## src/rtl/ring_buffer_ctrl.sv

```systemverilog
// Ring buffer sequencing controller for the convolution input path.
// Takes a transfer of num_sets sets from the loader, gates the buffer
// write/read enables, prefills the buffer before it starts streaming, and
// hands sets to the PE array over a valid/ready handshake. Only control
// signals pass through this block; din/dout bypass it.
module ring_buffer_ctrl #(
  parameter int BUFFER_SIZE = 4,
  parameter int PREFILL     = 2,
  parameter int CNT_WIDTH   = 16
) (
  input  logic                 clk,
  input  logic                 rst,
  input  logic                 start,
  input  logic [CNT_WIDTH-1:0] num_sets,
  output logic                 busy,
  output logic                 done,
  input  logic                 in_valid,
  output logic                 in_ready,
  output logic                 buf_wen,
  output logic                 buf_ren,
  input  logic                 buf_full,
  input  logic                 buf_empty,
  output logic                 out_valid,
  input  logic                 out_ready,
  output logic                 out_last,
  output logic [CNT_WIDTH-1:0] level
);

  // The buffer keeps one slot free, so the prefill can never exceed its
  // usable capacity.
  localparam int CAPACITY = BUFFER_SIZE - 1;
  localparam int PF_CAP   = (PREFILL < CAPACITY) ? PREFILL : CAPACITY;
  localparam logic [CNT_WIDTH-1:0] PF_LIM = CNT_WIDTH'(PF_CAP);

  typedef enum logic [2:0] {
    S_IDLE,
    S_FILL,
    S_STREAM,
    S_DRAIN,
    S_DONE
  } state_t;

  state_t               r_state;
  state_t               w_next_state;
  logic [CNT_WIDTH-1:0] r_total;
  logic [CNT_WIDTH-1:0] r_wr_cnt;
  logic [CNT_WIDTH-1:0] r_rd_cnt;
  logic                 r_out_valid;

  logic                 w_start_ok;
  logic                 w_in_ready;
  logic                 w_wen;
  logic                 w_ren;
  logic                 w_hs;
  logic [CNT_WIDTH-1:0] w_prefill;
  logic [CNT_WIDTH-1:0] w_wr_next;

  // Enables and handshake, decoded straight from state and buffer flags.
  // An asynchronous reset forces r_state to IDLE, which drives all of these low.
  assign w_start_ok = (r_state == S_IDLE) && start;
  assign w_in_ready = ((r_state == S_FILL) || (r_state == S_STREAM)) &&
                      !buf_full && (r_wr_cnt < r_total);
  assign w_wen      = in_valid && w_in_ready;
  // A pop while the PE holds off would overwrite dout, so a pending set
  // must be consumed (or consumed in this same cycle) before the next pop.
  assign w_ren      = ((r_state == S_STREAM) || (r_state == S_DRAIN)) &&
                      !buf_empty && (r_rd_cnt < r_total) &&
                      (!r_out_valid || out_ready);
  assign w_hs       = r_out_valid && out_ready;
  assign w_prefill  = (r_total < PF_LIM) ? r_total : PF_LIM;
  assign w_wr_next  = r_wr_cnt + {{(CNT_WIDTH-1){1'b0}}, w_wen};

  assign in_ready  = w_in_ready;
  assign buf_wen   = w_wen;
  assign buf_ren   = w_ren;
  assign out_valid = r_out_valid;
  // Sets are popped in order, so the set on dout is number r_rd_cnt.
  assign out_last  = r_out_valid && (r_rd_cnt == r_total);
  assign busy      = (r_state == S_FILL) || (r_state == S_STREAM) ||
                     (r_state == S_DRAIN);
  assign done      = (r_state == S_DONE);
  assign level     = r_wr_cnt - r_rd_cnt;

  // State register.
  always_ff @(posedge clk or posedge rst) begin
    // NOTE: registers take non-blocking assignments so every flop samples
    // pre-edge values regardless of the order in which blocks are evaluated.
    if (rst) r_state <= S_IDLE;
    else     r_state <= w_next_state;
  end

  // Next-state decode.
  always_comb begin
    // NOTE: the default comes first so that a path missing an assignment
    // holds the current state instead of inferring a latch.
    w_next_state = r_state;
    unique case (r_state)
      S_IDLE:   if (start) w_next_state = (num_sets == '0) ? S_DONE : S_FILL;
      S_FILL:   if (w_wr_next >= w_prefill) w_next_state = S_STREAM;
      S_STREAM: if (r_wr_cnt == r_total) w_next_state = S_DRAIN;
      S_DRAIN:  if ((r_rd_cnt == r_total) && w_hs) w_next_state = S_DONE;
      S_DONE:   w_next_state = S_IDLE;
      default:  w_next_state = S_IDLE;
    endcase
  end

  // Transfer length and the write/read set counters.
  always_ff @(posedge clk or posedge rst) begin
    if (rst) begin
      r_total  <= '0;
      r_wr_cnt <= '0;
      r_rd_cnt <= '0;
    end else if (w_start_ok) begin
      r_total  <= num_sets;
      r_wr_cnt <= '0;
      r_rd_cnt <= '0;
    end else begin
      if (w_wen) r_wr_cnt <= w_wr_next;
      if (w_ren) r_rd_cnt <= r_rd_cnt + 1'b1;
    end
  end

  // out_valid follows the pop by one cycle, matching the buffer's dout
  // latency. It stays set across a handshake that coincides with a new pop.
  always_ff @(posedge clk or posedge rst) begin
    if (rst)        r_out_valid <= 1'b0;
    else if (w_ren) r_out_valid <= 1'b1;
    else if (w_hs)  r_out_valid <= 1'b0;
  end

endmodule
```

## config.mk

```make
export PLATFORM = ihp-sg13g2
export DESIGN_NAME = ring_buffer_ctrl
export DESIGN_NICKNAME = d
export VERILOG_FILES = /design/src/rtl/ring_buffer_ctrl.sv
export SDC_FILE = /design/constraint.sdc
export NUM_CORES = 1
export LEC_CHECK = 0
export ABC_AREA = 0
export BUFFER_PORTS_ARGS = -buffer_cell sg13g2_buf_2
export CORE_AREA = 25 25 140 143
export CTS_BUF_LIST = sg13g2_buf_2 sg13g2_buf_4 sg13g2_buf_8
export DETAILED_ROUTE_END_ITERATION = 12
export DIE_AREA = 0 0 165 168
export PLACE_DENSITY_LB_ADDON = 0.3
export SLEW_MARGIN = 5
export SYNTH_ARGS = -nofsm -noshare
export SYNTH_HDL_FRONTEND = slang
export SYNTH_SLANG_ARGS = --single-unit
```

## constraint.sdc

```tcl
create_clock -name clk -period 3 [get_ports clk]
set_clock_uncertainty 0.2 [all_clocks]
set_input_delay 0.9 -clock clk [delete_from_list [all_inputs] [get_ports clk]]
set_output_delay 0.9 -clock clk [all_outputs]
set_load 0.02 [all_outputs]
```

## ihp-sg13g2_excerpts/config.mk

```make
# From ihp-sg13g2/config.mk (excerpt)
# The design's config.mk overrides what is set with ?=.
export DONT_USE_CELLS += \
sg13g2_lgcp_1 \
sg13g2_sighold \
sg13g2_slgcp_1 \
sg13g2_dfrbp_2
export CORE_MARGIN ?= 17.5
export PLACE_DENSITY ?= 0.65
export MIN_ROUTING_LAYER    ?= Metal2
export MAX_ROUTING_LAYER    ?= Metal5
```

## ihp-sg13g2_excerpts/tech.lef

```lef
# From ihp-sg13g2/lef/sg13g2_tech.lef (excerpt)
LAYER Metal2
  TYPE ROUTING ;
  DIRECTION VERTICAL ;
  PITCH 0.48 ;
  WIDTH 0.20 ;
END Metal2
LAYER Metal3
  TYPE ROUTING ;
  DIRECTION HORIZONTAL ;
  PITCH 0.42 ;
  WIDTH 0.20 ;
END Metal3
LAYER Metal4
  TYPE ROUTING ;
  DIRECTION VERTICAL ;
  PITCH 0.48 ;
  WIDTH 0.20 ;
END Metal4
LAYER Metal5
  TYPE ROUTING ;
  DIRECTION HORIZONTAL ;
  PITCH 0.42 ;
  WIDTH 0.20 ;
END Metal5
# From ihp-sg13g2/lef/sg13g2_stdcell.lef (excerpt)
SITE CoreSite
  CLASS CORE ;
  SIZE 0.48 BY 3.78 ;
END CoreSite
```

## ihp-sg13g2_excerpts/setRC.tcl

```tcl
# From ihp-sg13g2/setRC.tcl (excerpt)
# kohm/um and pF/um, for estimates until the routed wires are extracted.
set_layer_rc -layer Metal2 -resistance 2.53519E-03 -capacitance 1.69121E-04
set_layer_rc -layer Metal3 -resistance 1.54329E-03 -capacitance 1.82832E-04
set_layer_rc -layer Metal4 -resistance 6.31424E-04 -capacitance 1.66454E-04
set_layer_rc -layer Metal5 -resistance 6.84051E-04 -capacitance 8.57431E-05
set_wire_rc -signal -resistance 2.07259E-03 -capacitance 1.73072E-04
set_wire_rc -clock -resistance 2.48603E-03 -capacitance 1.44812E-04
```

## ihp-sg13g2_excerpts/cells.lib

```liberty
/* Parts of the Liberty data used for synthesis and timing (excerpt, values as in the source). It
   holds, for a selection of cell families, the type with the most total area after synthesis of the
   first run. It also covers part of the worst setup path after synthesis of the first run. Some of
   that path's arcs have their delay table, with only the index points near the path's slews and
   loads. Where several tables fit an arc's edges, the slowest sets its delay; tables that set no
   delay on this path are left out. Everything else is left out. */
/* ihp-sg13g2/lib/sg13g2_stdcell_typ_1p20V_25C.lib */
library (sg13g2_stdcell_typ_1p20V_25C) {
  delay_model : table_lookup;
  capacitive_load_unit (1,pf);
  leakage_power_unit : "1pW";
  time_unit : "1ns";
  voltage_unit : "1V";
  input_threshold_pct_fall : 50;
  input_threshold_pct_rise : 50;
  nom_temperature : 25;
  nom_voltage : 1.2;
  output_threshold_pct_fall : 50;
  output_threshold_pct_rise : 50;
  slew_lower_threshold_pct_fall : 20;
  slew_lower_threshold_pct_rise : 20;
  slew_upper_threshold_pct_fall : 80;
  slew_upper_threshold_pct_rise : 80;
  operating_conditions (sg13g2_stdcell_typ_1p20V_25C) {
    process : 1;
    temperature : 25;
    voltage : 1.2;
  }
  lu_table_template (TIMING_DELAY_7x7ds1) {
    variable_1 : input_net_transition;
    variable_2 : total_output_net_capacitance;
  }
  cell (sg13g2_a221oi_1) {
    area : 14.5152;
    pin (Y) {
      direction : "output";
      function : "!((A1*A2)+(B1*B2)+C1)";
      timing () {
        related_pin : "C1";
        timing_sense : negative_unate;
        timing_type : combinational;
        when : "(!A1 * !A2 * B1 * !B2)";
        cell_rise (TIMING_DELAY_7x7ds1) {
          index_1 ("0.0186, 0.0966");
          index_2 ("0.0234, 0.039");
          values ( \
            "0.227885, 0.341697", \
            "0.26018, 0.37449" \
          );
        }
      }
    }
    pin (A1) {
      direction : "input";
      capacitance : 0.00296655;
    }
    pin (A2) {
      direction : "input";
      capacitance : 0.00300247;
    }
    pin (B1) {
      direction : "input";
      capacitance : 0.00292453;
    }
    pin (B2) {
      direction : "input";
      capacitance : 0.00302059;
    }
    pin (C1) {
      direction : "input";
      capacitance : 0.0028559;
    }
  }
  cell (sg13g2_buf_8) {
    area : 23.5872;
    cell_leakage_power : 692.69;
    pin (X) {
      direction : "output";
      function : "A";
      timing () {
        related_pin : "A";
        timing_sense : positive_unate;
        timing_type : combinational;
        cell_rise (TIMING_DELAY_7x7ds1) {
          index_1 ("0.0186, 0.0966");
          index_2 ("0.001, 0.1872, 0.312");
          values ( \
            "0.0558704, 0.128711, 0.172578", \
            "0.0936785, 0.167695, 0.211413" \
          );
        }
      }
    }
    pin (A) {
      direction : "input";
      capacitance : 0.00856578;
    }
  }
  cell (sg13g2_dfrbpq_1) {
    area : 48.9888;
    cell_leakage_power : 510.516;
    pin (Q) {
      direction : "output";
      function : "IQ";
    }
    pin (CLK) {
      direction : "input";
      capacitance : 0.00276968;
    }
    pin (D) {
      direction : "input";
      capacitance : 0.00141962;
    }
    pin (RESET_B) {
      direction : "input";
      capacitance : 0.00508666;
    }
    ff (IQ,IQN) {
      clear : "RESET_B'";
      clocked_on : "CLK";
      next_state : "D";
    }
  }
  cell (sg13g2_inv_4) {
    area : 10.8864;
    pin (Y) {
      direction : "output";
      function : "!(A)";
      timing () {
        related_pin : "A";
        timing_sense : negative_unate;
        timing_type : combinational;
        cell_rise (TIMING_DELAY_7x7ds1) {
          index_1 ("0.0186, 0.0966, 0.174");
          index_2 ("0.001, 0.0936, 0.156");
          values ( \
            "0.01671, 0.0844096, 0.127816", \
            "0.031066, 0.126824, 0.17191", \
            "0.0379709, 0.16034, 0.210845" \
          );
        }
      }
    }
    pin (A) {
      direction : "input";
      capacitance : 0.0112211;
    }
  }
  cell (sg13g2_nor4_1) {
    area : 10.8864;
    pin (Y) {
      direction : "output";
      function : "!(A+B+C+D)";
      timing () {
        related_pin : "B";
        timing_sense : negative_unate;
        timing_type : combinational;
        cell_rise (TIMING_DELAY_7x7ds1) {
          index_1 ("0.0186, 0.0966");
          index_2 ("0.001, 0.0234");
          values ( \
            "0.110973, 0.377816", \
            "0.136035, 0.404107" \
          );
        }
      }
    }
    pin (A) {
      direction : "input";
      capacitance : 0.00298675;
    }
    pin (B) {
      direction : "input";
      capacitance : 0.003003;
    }
    pin (C) {
      direction : "input";
      capacitance : 0.00297233;
    }
    pin (D) {
      direction : "input";
      capacitance : 0.00283259;
    }
  }
  cell (sg13g2_o21ai_1) {
    area : 9.072;
    cell_leakage_power : 126.64;
    pin (Y) {
      direction : "output";
      function : "!((A1+A2)*B1)";
      timing () {
        related_pin : "B1";
        timing_sense : negative_unate;
        timing_type : combinational;
        when : "(!A1 * A2)";
        cell_fall (TIMING_DELAY_7x7ds1) {
          index_1 ("0.0186, 0.0966, 0.174, 0.3294");
          index_2 ("0.001, 0.0234");
          values ( \
            "0.0305325, 0.125421", \
            "0.0513187, 0.164905", \
            "0.0623565, 0.198658", \
            "0.0764785, 0.250706" \
          );
        }
      }
    }
    pin (A1) {
      direction : "input";
      capacitance : 0.00337155;
    }
    pin (A2) {
      direction : "input";
      capacitance : 0.0033406;
    }
    pin (B1) {
      direction : "input";
      capacitance : 0.00320963;
    }
  }
  cell (sg13g2_xnor2_1) {
    area : 14.5152;
    cell_leakage_power : 194.767;
    pin (Y) {
      direction : "output";
      function : "!(A^B)";
    }
    pin (A) {
      direction : "input";
      capacitance : 0.00562179;
    }
    pin (B) {
      direction : "input";
      capacitance : 0.00508831;
    }
  }
}
```

# Cells and area after synthesis of the first run, for the excerpt's cell types
# synth_cells_by_type
cell	n	total_area_um2
dfrbpq_1	52	2547.4
xnor2_1	43	624.2
o21ai_1	46	417.3
buf_8	17	401.0
nor4_1	25	272.2
a221oi_1	8	116.1
inv_4	1	10.9
types not in the excerpt (30)	347	3358.3
all cells	539	7747.3

# Slew, load and delay along the worst setup path after synthesis of the first run
# Ideal clock, no wire load.
# synth_path_start
path_type	input -> output
port_arrival_ns	0.9000
# synth_path_arcs
cell	pins	edges	input_slew_ns	fanout	load_cap_pF	arc_delay_ns	t_out_ns
nor4_1	B->Y	fall->rise	0.0000	1	0.0033	0.1324	1.0324
o21ai_1	B1->Y	rise->fall	0.1220	1	0.0028	0.0646	1.0969
a221oi_1	C1->Y	fall->rise	0.0474	3	0.0288	0.2793	1.3762
nand2_2	B->Y	rise->fall	0.4215	9	0.0358	0.2333	1.6095
inv_4	A->Y	fall->rise	0.1664	2	0.0112	0.0505	1.6600
buf_8	A->X	rise->rise	0.0426	10	0.0488	0.0863	1.7464
# synth_capture
arrival_ns	1.7464
required_time_ns	1.9000
slack_ns	0.1536

==> impl_results.rst, run 1 <==
.. list-table::
   :header-rows: 1

   * - Metric
     - Value
   * - Worst-case hold slack
     - about 170 ps
   * - Buffer cell driving the clock tree root
     - buf_4
   * - Outcome
     - complete, but fails checks
   * - Cell area after technology mapping
     - between 7000 and 8000 um2
   * - Fraction of power consumed by combinational cells
     - between 50% and 60%
   * - Number of buffers created by CTS
     - 9
   * - Final weighted congestion in routability-driven placement
     - around 0.53
   * - Fraction of layout cells with a size suffix above 1
     - ~14%
   * - Mean routed wirelength per cell
     - between 20 and 30 um
   * - Count of mapped cells out of synthesis
     - between 500 and 600
   * - Count of endpoints failing setup in the final report
     - 5
   * - Pins over their fanout limit
     - 0
   * - Worst hold path stage count
     - 2
   * - Flop and latch count out of synthesis
     - 52
   * - Global route total overflow
     - 0
   * - Total number of nets in the final design
     - a little over 600
   * - Area growth from synthesis to layout
     - 2.30%
   * - Worst slack, placed
     - around 78 ps
   * - DRT Wirelength
     - roughly 16 mm
   * - Vias/cell
     - roughly 6.6
   * - Vias in the first global route
     - ~3,700
   * - Path class of the lowest-slack min-delay path
     - flop to flop
   * - ANT cells
     - 0
   * - Io pins
     - between 40 and 50
   * - Unrepaired setup endpoints after global routing
     - true
   * - WP data arrival
     - ~2100 ps
   * - Max-capacitance violation count
     - 0
   * - Die Outline Area
     - 27,700 um2
   * - Leakage component of the power
     - approximately 350 nW
   * - Most frequent standard cell in the layout excluding fill and tap cells
     - nor2_1
   * - Crit-path max cell delay
     - about 200 ps
   * - Number of sinks driven by the clock tree
     - 52
   * - Hold buffer count at CTS
     - 0
   * - Launch point of the worst hold path
     - r_total[8]
   * - Number of hold violations in the final report
     - 0
   * - Drt pass-1 iters
     - 4
   * - Number of pins with negative max-slew slack in the final report
     - 0
   * - CTS tree
     - built
   * - Post-route Metal2 wirelength
     - 8.38 mm
   * - Minimum clock period
     - 3150 ps
   * - Metal4 wire len
     - just under 900 um
   * - Switching power as a share of total power
     - about two fifths
   * - Number of warnings reported in the yosys synthesis log
     - 1
   * - Switching power summed over all nets
     - between 1 and 1.5 mW
   * - Final worst-path setup slack
     - -145 ps
   * - Type of the worst setup path
     - flop to output port
   * - CP delay by family, top
     - compound AO/OA/AOI/OAI gates
   * - Seq pwr share
     - between 40 and 50%
   * - Clk Latency, worst-skew pair
     - between 200 and 250 ps
   * - Worst-margin pin slew
     - around 510 ps
   * - Power per cell area
     - about 430 nW/um2
   * - Worst vdd ir
     - ~5 mV
   * - Global Route Usage Sum
     - under 10%
   * - Number of H-tree levels
     - 3
   * - Width of the die
     - 165 um
   * - Floorplan die height
     - about 170 um
   * - Syn_area_per_cell
     - around 14 um2
   * - Drt drc
     - 0
   * - Violations in the final reports
     - negative setup slack
   * - Worst Path Max Fanout
     - 4
   * - Maximum number of pins on one net before global-route repair
     - 9
   * - Routed length on Metal3
     - about 6.4 mm
   * - Distinct cell type count after synthesis
     - 37
   * - Nets in the synthesized netlist
     - around 560
   * - Starting density of the core
     - between 50% and 60%
   * - Clock transition at the registers of the reported paths
     - roughly 50 ps
   * - Core region area
     - around 13,000 um2
   * - Critical path depth
     - 12
   * - Number of input and output port buffers inserted
     - 45
   * - Kind of start point of the critical path
     - flop
   * - Row count
     - 30
   * - HPWL after detailed placement
     - 12.0 mm
   * - Bufs and invs on worst path
     - 2
   * - Internal portion of total power
     - about 2.1 mW
   * - Part of the Yosys area used for sequential elements
     - 32.9%
   * - DR iter-0 viols
     - about 270
   * - # fillers
     - 723
   * - Fmax achieved
     - 318 MHz
   * - CTS Buffer Depth
     - 2
   * - Fin crit share
     - 105%
   * - Critical Path, Cell by Cell
     - nand2b_2 > a221oi_1 > buf_2 > o21ai_1 > a21o_2 > a22oi_1 > nor4_2 > nor3_2 > a21o_1 > a22oi_1 > nor4_2 > buf_2
   * - Portion of total power attributed to the clock network
     - under 10%
   * - Cell count of the worst reg-to-reg path
     - 12
   * - Final core area utilization
     - a little over 60%
   * - Standard cell with the maximum stage delay on the critical path
     - dfrbpq_2
   * - Via count
     - 3,876
   * - Commonest non-fill, non-tap cells in the layout
     - nor2_1, dfrbpq_1, buf_2
   * - First-pass GRT wire length
     - roughly 24 mm
   * - Startpoint of the lowest-slack register-to-register path
     - r_wr_cnt[7]
   * - Sort of element at the end of the critical path
     - output port
   * - Antenna violations before repair
     - 0
   * - Flip-flop cell with the highest count after synthesis
     - dfrbpq_1
   * - Critical path origin
     - r_wr_cnt[0]
   * - Post-route antenna net violation count
     - 0
   * - Total number of tap cells
     - 0
   * - Relative slew slack
     - about four fifths
   * - Data required time at the worst endpoint
     - 1900 ps
worst min-delay path: stages (launching register included):
cell,delay (ps)
dfrbpq_1,210
inv_1,60
o21ai_1,60
worst paths after layout:
kind / to / slack, ps
max: level[15] / -150
min: r_total[8] / 170
max reg2reg: r_wr_cnt[15] / 660
min reg2reg: r_total[8] / 170
max in group asynchronous: r_total[15] / 1270
min in group asynchronous: r_rd_cnt[12] / 770
synth_stat cells, types with 13 or more instances:
cell / count / share of area, %
buf_1: 15 / 1.4
inv_1: 28 / 2.0
dfrbpq_1: 52 / 33
nor4_1: 25 / 3.5
a21oi_1: 13 / 1.5
buf_8: 17 / 5.2
nand3_1: 20 / 2.3
nor2b_1: 31 / 3.6
nand2b_1: 24 / 2.8
nand2_1: 48 / 4.5
o21ai_1: 46 / 5.4
xnor2_1: 43 / 8.1
mux2_1: 15 / 3.5
nor2_1: 55 / 5.2
xor2_1: 16 / 3.0
power groups by stage:
| stage | Clock [mW] | Combinational, mW | Sequential [mW] |
|---|---|---|---|
| finish | 0.273 | 1.72 | 1.40 |
| global placement | 0 | 1.59 | 1.39 |
| detailed placement | 0 | 1.62 | 1.41 |
| floorplan | 0 | 1.37 | 1.29 |
| global route | 0.302 | 1.88 | 1.42 |
| CTS | 0.278 | 1.69 | 1.39 |
routing by layer:
metal	part of all wire (%)	vias up	GRT usage, %
Metal5	0	-	0
Metal4	5.6	0	0.257
Metal3	41	151	11.1
Metal2	54	1786	20.1
Metal1	-	1939	-
through the flow:
stage | instances | TNS [ps] | total power [mW] | instance area [um2]
floorplan | 539 | 0 | 2.65 | 7750
global placement | 569 | 0 | 2.99 | 7590
detailed placement | 569 | 0 | 3.03 | 7590
CTS | 586 | -223 | 3.36 | 7860
global route | 591 | -1320 | 3.61 | 7930
finish | 591 | -475 | 3.39 | 7930
cells by family (layout without fill, tap and decap cells):
logic type / Yosys count / count (layout) / share of synthesized area, %
AO/OA/AOI/OAI: 81 / 81 / 10.6
XOR/XNOR: 59 / 59 / 11.1
AND/OR/NAND/NOR: 251 / 251 / 28.7
buffers and inverters: 79 / 131 / 12.7
flip-flops: 52 / 52 / 32.9
multiplexers: 17 / 17 / 4.03
final cells by class:
class | instances | area (um2) | area share, %
Sequential cell | 52 | 2550 | 32.2
Clock buffer | 9 | 131 | 1.65
Inverter | 30 | 172 | 2.17
Timing Repair Buffer | 88 | 726 | 9.16
Clock inverter | 4 | 21.8 | 0.275
Multi-Input combinational cell | 408 | 4320 | 54.5
state kept, by name, summed over array words and instances, names as in the netlist:
register,cells
out_valid,1
r_rd_cnt,16
r_state,3
r_total,16
r_wr_cnt,16
timing repair:
action / 4_1_cts / 5_1_grt
gates resized for setup: 11 / 8
setup buffers: 4 / 6
setup endpoints to repair: 5 / 6
endpoints found under the hold margin: 0 / 0
pin swaps: 4 / 11
Power figures use the tool's default switching activity.
==> run 2, diff against run 1 <==
==> constraint.sdc (replaced) <==
create_clock -name clk -period 3 [get_ports clk]
set_clock_uncertainty 0.2 [all_clocks]
set_input_delay 0.6 -clock clk [delete_from_list [all_inputs] [get_ports clk]]
set_output_delay 0.6 -clock clk [all_outputs]
set_load 0.02 [all_outputs]
==> run 2 against run 1 <==
Net effect: the run now ends clean; power shrank 0.85%; first-iteration DRC count shrank 31%; hold slack lost 5.3 ps; critical path type unchanged; critical endpoint is now level[12]; largest cell class unchanged.
==> impl_results.rst, run 2 (synthesis gave the netlist of run 1 again) <==
.. list-table::
   :header-rows: 1

   * - Metric
     - Value
   * - ANT cells
     - 0 (unchanged)
   * - Number of input and output port buffers inserted
     - 45 (unchanged)
   * - CP delay by family, top
     - compound AO/OA/AOI/OAI gates
   * - Clock transition at the registers of the reported paths
     - 50 ps (about the same)
   * - Worst-margin pin slew
     - 500 ps (-6.07 ps)
   * - Final core area utilization
     - 60.6% (-0.56 points)
   * - Total number of nets in the final design
     - 608 (-0.65%)
   * - Path class of the lowest-slack min-delay path
     - flop to flop
   * - Fin crit share
     - 94.9% (-9.9 points)
   * - Drt pass-1 iters
     - 4 (unchanged)
   * - Worst hold path stage count
     - 2 (unchanged)
   * - Area used by multi-input combinational logic
     - 4280 um2 (-0.92%)
   * - Top layer reached by signal wires
     - Metal5
   * - Minimum clock period
     - 2850 ps (-297 ps)
   * - Worst slack, placed
     - 259 ps (+181 ps)
   * - Data required time at the worst endpoint
     - 2200 ps (+300 ps)
   * - Core region area
     - 13,000 um2 (unchanged)
   * - Number of pins with negative max-slew slack in the final report
     - 0 (unchanged)
   * - Leakage component of the power
     - 353 nW (+2.2%)
   * - Startpoint of the lowest-slack register-to-register path
     - r_wr_cnt[2]
   * - First-pass GRT wire length
     - 23.2 mm (-5.0%)
   * - Number of buffers created by CTS
     - 9 (unchanged)
   * - Routed length on Metal3
     - 6.04 mm (-5.5%)
   * - Area growth from synthesis to layout
     - 1.36%
   * - Width of the die
     - 165 um (unchanged)
   * - Final weighted congestion in routability-driven placement
     - 0.530 (+0.78%)
   * - Worst vdd ir
     - 4.62 mV (-7.0%)
   * - Buffer cell driving the clock tree root
     - buf_4
   * - Outcome
     - finished clean
   * - Vias in the first global route
     - 3,524 (-5.6%)
   * - Commonest non-fill, non-tap cells in the layout
     - nor2_1, nand2_1, dfrbpq_1
   * - Number of sinks driven by the clock tree
     - 52 (unchanged)
   * - HPWL after detailed placement
     - 11.8 mm (-1.9%)
   * - Die Outline Area
     - 27,700 um2 (unchanged)
   * - Standard cell with the maximum stage delay on the critical path
     - dfrbpq_2
   * - Crit-path max cell delay
     - 200 ps (about the same)
   * - Max-capacitance violation count
     - 0 (unchanged)
   * - Fmax achieved
     - 351 MHz (+10%)
   * - Largest registers
     - r_rd_cnt (16), r_total (16), r_wr_cnt (16)
   * - DR iter-0 viols
     - 187 (-31%)
   * - DRT Wirelength
     - 14.9 mm (-4.7%)
   * - Final worst-path setup slack
     - 152 ps (+297 ps)
   * - Most frequent standard cell in the layout excluding fill and tap cells
     - nor2_1
   * - Type of the worst setup path
     - flop to output port
   * - Starting density of the core
     - 59.8% (unchanged)
   * - Maximum number of pins on one net before global-route repair
     - 9 (unchanged)
   * - Slack of the worst reg-to-reg path
     - 580 ps (-80 ps)
   * - Sort of element at the end of the critical path
     - output port
   * - Drt drc
     - 0 (unchanged)
   * - Total number of tap cells
     - 0 (unchanged)
   * - Clk Latency, worst-skew pair
     - 240 ps (about the same)
   * - Io pins
     - 46 (unchanged)
   * - Metal4 wire len
     - 677 um (-23%)
   * - Floorplan die height
     - 168 um (unchanged)
   * - # fillers
     - 710 (-1.8%)
   * - Bufs and invs on worst path
     - 4 (+2)
   * - Post-route Metal2 wirelength
     - 8.17 mm (-2.4%)
   * - Number of H-tree levels
     - 3 (unchanged)
   * - Cell count of the worst reg-to-reg path
     - 12 (unchanged)
   * - Fraction of layout cells with a size suffix above 1
     - 13.1% (-0.93 points)
   * - Global route total overflow
     - 0 (unchanged)
   * - Via count
     - 3,759 (-3.0%)
   * - Register area
     - 2550 um2 (about the same)
   * - WP data arrival
     - 2050 ps (about the same)
   * - Hold buffer count at CTS
     - 0 (unchanged)
   * - Critical Path, Cell by Cell
     - nand2b_2 > a221oi_1 > buf_2 > o21ai_1 > a21o_2 > a22oi_1 > nor4_2 > nor3_2 > buf_1 > buf_1 > nand2_1 > o21ai_1 > xnor2_1 > buf_2
   * - Count of endpoints failing setup in the final report
     - 0 (-5)
   * - Power per cell area
     - 428 nW/um2 (about the same)
   * - Relative slew slack
     - 80.0% (+0.24 points)
   * - CTS Buffer Depth
     - 2 (unchanged)
   * - Worst hold endpoint
     - r_rd_cnt[0]
   * - Global Route Usage Sum
     - 7.27% (-0.36 points)
   * - CTS tree
     - built
   * - Vias/cell
     - 6.40 (-2.4%)
   * - Critical path origin
     - r_wr_cnt[0]
   * - Reg-to-reg critical path endpoint
     - r_wr_cnt[15]
   * - Number of hold violations in the final report
     - 0 (unchanged)
   * - Worst Path Max Fanout
     - 4 (unchanged)
   * - Kind of start point of the critical path
     - flop
   * - Row count
     - 30 (unchanged)
   * - Post-route antenna net violation count
     - 0 (unchanged)
   * - Pins over their fanout limit
     - 0 (unchanged)
   * - Mean routed wirelength per cell
     - 25.4 um (-4.0%)
   * - Launch point of the worst hold path
     - r_rd_cnt[0]
   * - Antenna violations before repair
     - 0 (unchanged)
-- run 2: cell count changes in the layout (fill, tap and decap cells not counted), moves of 2 or more --
cell	before	now
nor4_1	17	21
buf_1	40	38
nor4_2	9	5
buf_2	48	46
-- run 2: stage by stage --
stage                     power [mW]  TNS (ps)  cell area [um2]  cells  hold WS, ps
after detailed placement        3.00         0             7530    561          158
after global routing            3.59     -96.2             7850    587          181
after global placement          2.96         0             7530    561          153
after floorplan                 2.65         0             7750    539          126
final                           3.36         0             7850    587          167
after CTS                       3.28         0             7690    575          174
-- run 2: layout make-up --
| type | instances | share of cell area (%) |
|---|---|---|
| clock buffer | 9 | 1.66 |
| clock inverter | 4 | 0.277 |
| inverter | 30 | 2.17 |
| multi-input combinational | 408 | 54.5 |
| sequential | 52 | 32.5 |
| timing repair buffer | 84 | 8.83 |
-- run 2: how the worst max path moves through the flow --
| stage | endpoint | slack [ps] | cells past startpoint |
|---|---|---|---|
| 2_1_floorplan | level[15] | 520 | 11 |
| 3_3_place_gp | level[15] | 340 | 11 |
| 3_5_place_dp | level[14] | 260 | 11 |
| 4_1_cts | level[14] | 10 | 12 |
| 5_1_grt | level[14] | -50 | 12 |
| 6_report | level[12] | 150 | 14 |
-- run 2: worst reg2reg max path: stages (launching register included) --
cell and delay, ps:
dfrbpq_1 220, buf_1 150, nor2b_2 150, nor4_2 60, a221oi_1 140, o21ai_1 100, a221oi_1 340, nand2_2 140
inv_4 70, and4_1 240, nand4_1 250, o21ai_1 140, and2_1 110
-- run 2: where the power goes --
part / switching [mW] / internal (mW) / total (mW)
Sequential: 0.196 / 1.21 / 1.40
Combinational: 0.910 / 0.773 / 1.68
Clock: 0.160 / 0.115 / 0.276
-- run 2: what timing repair did --
item	CTS	global route
resized for setup	0	13
setup endpoints to repair	2	4
setup buffers	1	12
pin swaps	1	5
-- run 2: layer usage --
metal	up-vias	track usage, %
Metal1	1935	-
Metal2	1709	19.4
Metal3	113	10.6
Metal4	2	0
Metal5	-	0
==> run 3, diff against run 2 <==
--- a/config.mk
+++ b/config.mk
@@ -5,12 +5,11 @@
 export SDC_FILE = /design/constraint.sdc
 export NUM_CORES = 1
 export LEC_CHECK = 0
-export ABC_AREA = 0
-export BUFFER_PORTS_ARGS = -buffer_cell sg13g2_buf_2
 export CORE_AREA = 25 25 140 143
 export CTS_BUF_LIST = sg13g2_buf_2 sg13g2_buf_4 sg13g2_buf_8
 export DETAILED_ROUTE_END_ITERATION = 12
 export DIE_AREA = 0 0 165 168
+export DONT_BUFFER_PORTS = 1
 export PLACE_DENSITY_LB_ADDON = 0.3
 export SLEW_MARGIN = 5
 export SYNTH_ARGS = -nofsm -noshare
==> run 3 against run 2 <==
Net effect: power shrank 6.9%; critical endpoint is now level[15]; wire length rose by 0.37%; largest cell class unchanged; fmax rose by 0.35%; first-iteration DRC count is 16% higher; combinational power fell by 13%; sequential cell count unchanged.
==> impl_results.rst, run 3 (synthesis gave the netlist of run 1 again) <==
.. list-table::
   :header-rows: 1

   * - Metric
     - Value
   * - Crit-path max cell delay
     - 220 ps (+20 ps)
   * - Most used cell, CP
     - nor4_1
   * - Standard cell with the maximum stage delay on the critical path
     - a221oi_1
   * - Kind of start point of the critical path
     - flop
   * - Reg-to-reg critical path endpoint
     - r_rd_cnt[14]
   * - Die Outline Area
     - 27,700 um2 (unchanged)
   * - CTS tree
     - built
   * - Mean routed wirelength per cell
     - 27.7 um (+8.9%)
   * - Via count
     - 3,579 (-4.8%)
   * - Number of input and output port buffers inserted
     - 0 (-100%)
   * - Worst-case hold slack
     - 179 ps (+12.6 ps)
   * - First-pass GRT wire length
     - 23.1 mm (-0.28%)
   * - Largest registers
     - r_rd_cnt (16), r_total (16), r_wr_cnt (16)
   * - Core region area
     - 13,000 um2 (unchanged)
   * - Power per cell area
     - 423 nW/um2 (-1.3%)
   * - Starting density of the core
     - 59.8% (unchanged)
   * - Number of pins with negative max-slew slack in the final report
     - 0 (unchanged)
   * - Sort of element at the end of the critical path
     - output port
   * - Fmax achieved
     - 352 MHz (+0.35%)
   * - Final-layout setup total negative slack
     - 0 ps (unchanged)
   * - Vias in the first global route
     - 3,463 (-1.7%)
   * - CTS Buffer Depth
     - 2 (unchanged)
   * - Total number of nets in the final design
     - 562 (-7.6%)
   * - Row count
     - 30 (unchanged)
   * - Hold buffer count at CTS
     - 0 (unchanged)
   * - Leakage component of the power
     - 376 nW (+6.6%)
   * - Global Route Usage Sum
     - 7.36% (+0.090 points)
   * - Worst vdd ir
     - 7.49 mV (+62%)
   * - Global route total overflow
     - 0 (unchanged)
   * - Number of H-tree levels
     - 3 (unchanged)
   * - Width of the die
     - 165 um (unchanged)
   * - Minimum clock period
     - 2840 ps (-9.80 ps)
   * - HPWL after detailed placement
     - 11.9 mm (+0.87%)
   * - Worst slack, placed
     - 225 ps (-34.1 ps)
   * - DRT Wirelength
     - 15.0 mm (+0.37%)
   * - Type of the worst setup path
     - flop to output port
   * - Relative slew slack
     - 80.4% (+0.33 points)
   * - Bufs and invs on worst path
     - 1 (-3)
   * - Fraction of layout cells with a size suffix above 1
     - 5.18% (-7.9 points)
   * - Routed length on Metal3
     - 6.22 mm (+3.0%)
   * - ANT cells
     - 0 (unchanged)
   * - Clock transition at the registers of the reported paths
     - 50 ps (about the same)
   * - Post-route Metal2 wirelength
     - 8.22 mm (+0.64%)
   * - Cell count of the worst reg-to-reg path
     - 10 (-2)
   * - Clk Latency, worst-skew pair
     - 240 ps (about the same)
   * - Vias/cell
     - 6.62 (+3.3%)
   * - Power after layout
     - 3.13 mW (-6.9%)
   * - Final weighted congestion in routability-driven placement
     - 0.509 (-3.9%)
   * - Drt pass-1 iters
     - 4 (unchanged)
   * - Slack of the worst reg-to-reg path
     - 570 ps (about the same)
   * - Io pins
     - 46 (unchanged)
   * - Fin crit share
     - 94.6% (-0.33 points)
   * - Maximum number of pins on one net before global-route repair
     - 9 (unchanged)
   * - Total number of tap cells
     - 0 (unchanged)
   * - Worst Path Max Fanout
     - 5 (+1)
   * - Commonest non-fill, non-tap cells in the layout
     - nor2_1, dfrbpq_1, nand2_1
   * - Most frequent standard cell in the layout excluding fill and tap cells
     - nor2_1
   * - Max-capacitance violation count
     - 0 (unchanged)
   * - CP delay by family, top
     - compound AO/OA/AOI/OAI gates
   * - Path class of the lowest-slack min-delay path
     - flop to flop
   * - Pins over their fanout limit
     - 0 (unchanged)
   * - Post-route antenna net violation count
     - 0 (unchanged)
   * - Worst hold path stage count
     - 2 (unchanged)
   * - Buffer cell driving the clock tree root
     - buf_4
   * - Launch point of the worst hold path
     - r_rd_cnt[14]
   * - Drt drc
     - 0 (unchanged)
   * - Antenna violations before repair
     - 0 (unchanged)
   * - Critical Path, Cell by Cell
     - nand2b_2 > a221oi_1 > o21ai_1 > a21o_2 > a22oi_1 > nor4_2 > nor3_2 > a21oi_2 > nor4_1 > nor4_1 > buf_2
   * - Number of buffers created by CTS
     - 9 (unchanged)
   * - Worst-margin pin slew
     - 492 ps (-8.16 ps)
   * - Count of endpoints failing setup in the final report
     - 0 (unchanged)
   * - Number of hold violations in the final report
     - 0 (unchanged)
   * - Data required time at the worst endpoint
     - 2200 ps (about the same)
   * - Area growth from synthesis to layout
     - -4.43%
   * - Floorplan die height
     - 168 um (unchanged)
   * - DR iter-0 viols
     - 217 (+16%)
   * - WP data arrival
     - 2040 ps (about the same)
   * - Startpoint of the lowest-slack register-to-register path
     - r_rd_cnt[11]
   * - Metal4 wire len
     - 517 um (-24%)
   * - Worst hold endpoint
     - r_rd_cnt[15]
   * - Number of sinks driven by the clock tree
     - 52 (unchanged)
   * - Outcome
     - finished clean
   * - Final worst-path setup slack
     - 161 ps (+9.80 ps)
==> run 3: cell types whose count changed in the layout (fill, tap and decap cells not counted), moves of 2 or more <==
cell,previous run,this run
nor4_1,21,23
buf_1,38,36
buf_2,46,2
nor4_2,5,3
==> run 3: how the worst max path moves through the flow <==
stage | start | end | slack (ps) | cells past startpoint
detailed placement | r_rd_cnt[0] | level[15] | 220 | 11
global route | r_wr_cnt[0] | level[15] | -10 | 11
finish | r_wr_cnt[0] | level[15] | 160 | 11
floorplan | r_wr_cnt[0] | level[15] | 520 | 11
CTS | r_rd_cnt[0] | level[15] | 20 | 11
global placement | r_rd_cnt[0] | level[14] | 330 | 11
==> run 3: layout make-up <==
| type | instances | area [um2] |
|---|---|---|
| clock inverter | 4 | 21.8 |
| clock buffer | 9 | 131 |
| timing repair buffer | 38 | 279 |
| fill | 737 | 5550 |
| multi-input combinational | 408 | 4250 |
| sequential | 52 | 2550 |
| inverter | 30 | 171 |
==> run 3: metrics by stage <==
step	area (um2)	util, %	cells
5_1_grt	7400	57.2	541
3_3_place_gp	7140	55.1	519
3_5_place_dp	7140	55.1	519
4_1_cts	7310	56.4	534
6_report	7400	57.2	541
2_1_floorplan	7750	-	539
==> run 3: worst min-delay path, delay by kind of cell (launching register included) <==
family	cells	cell delay, ps
AOI/OAI and AO/OA	1	80
buffers and inverters	1	30
DFF	1	240
==> run 3: where the power goes <==
part           switching [mW]  total (mW)  internal [mW]
Combinational           0.866        1.46          0.593
Sequential              0.195        1.40           1.21
Clock                   0.154       0.269          0.115
==> run 3: repair_timing <==
action                                  in CTS  in global routing
pin swaps                                    2                  4
setup buffers                                2                  7
endpoints found under the setup margin       2                  4
endpoints found under the hold margin        0                  0
resized for setup                            0                 10
==> run 3: layer usage <==
layer   vias to the layer above  global-route usage (%)  part of all wire, %
Metal1                     1831                       -                    -
Metal2                     1644                    19.7                   55
Metal3                      104                    10.6                   42
Metal4                        0                  0.0481                  3.5
Metal5                        -                       0                    0
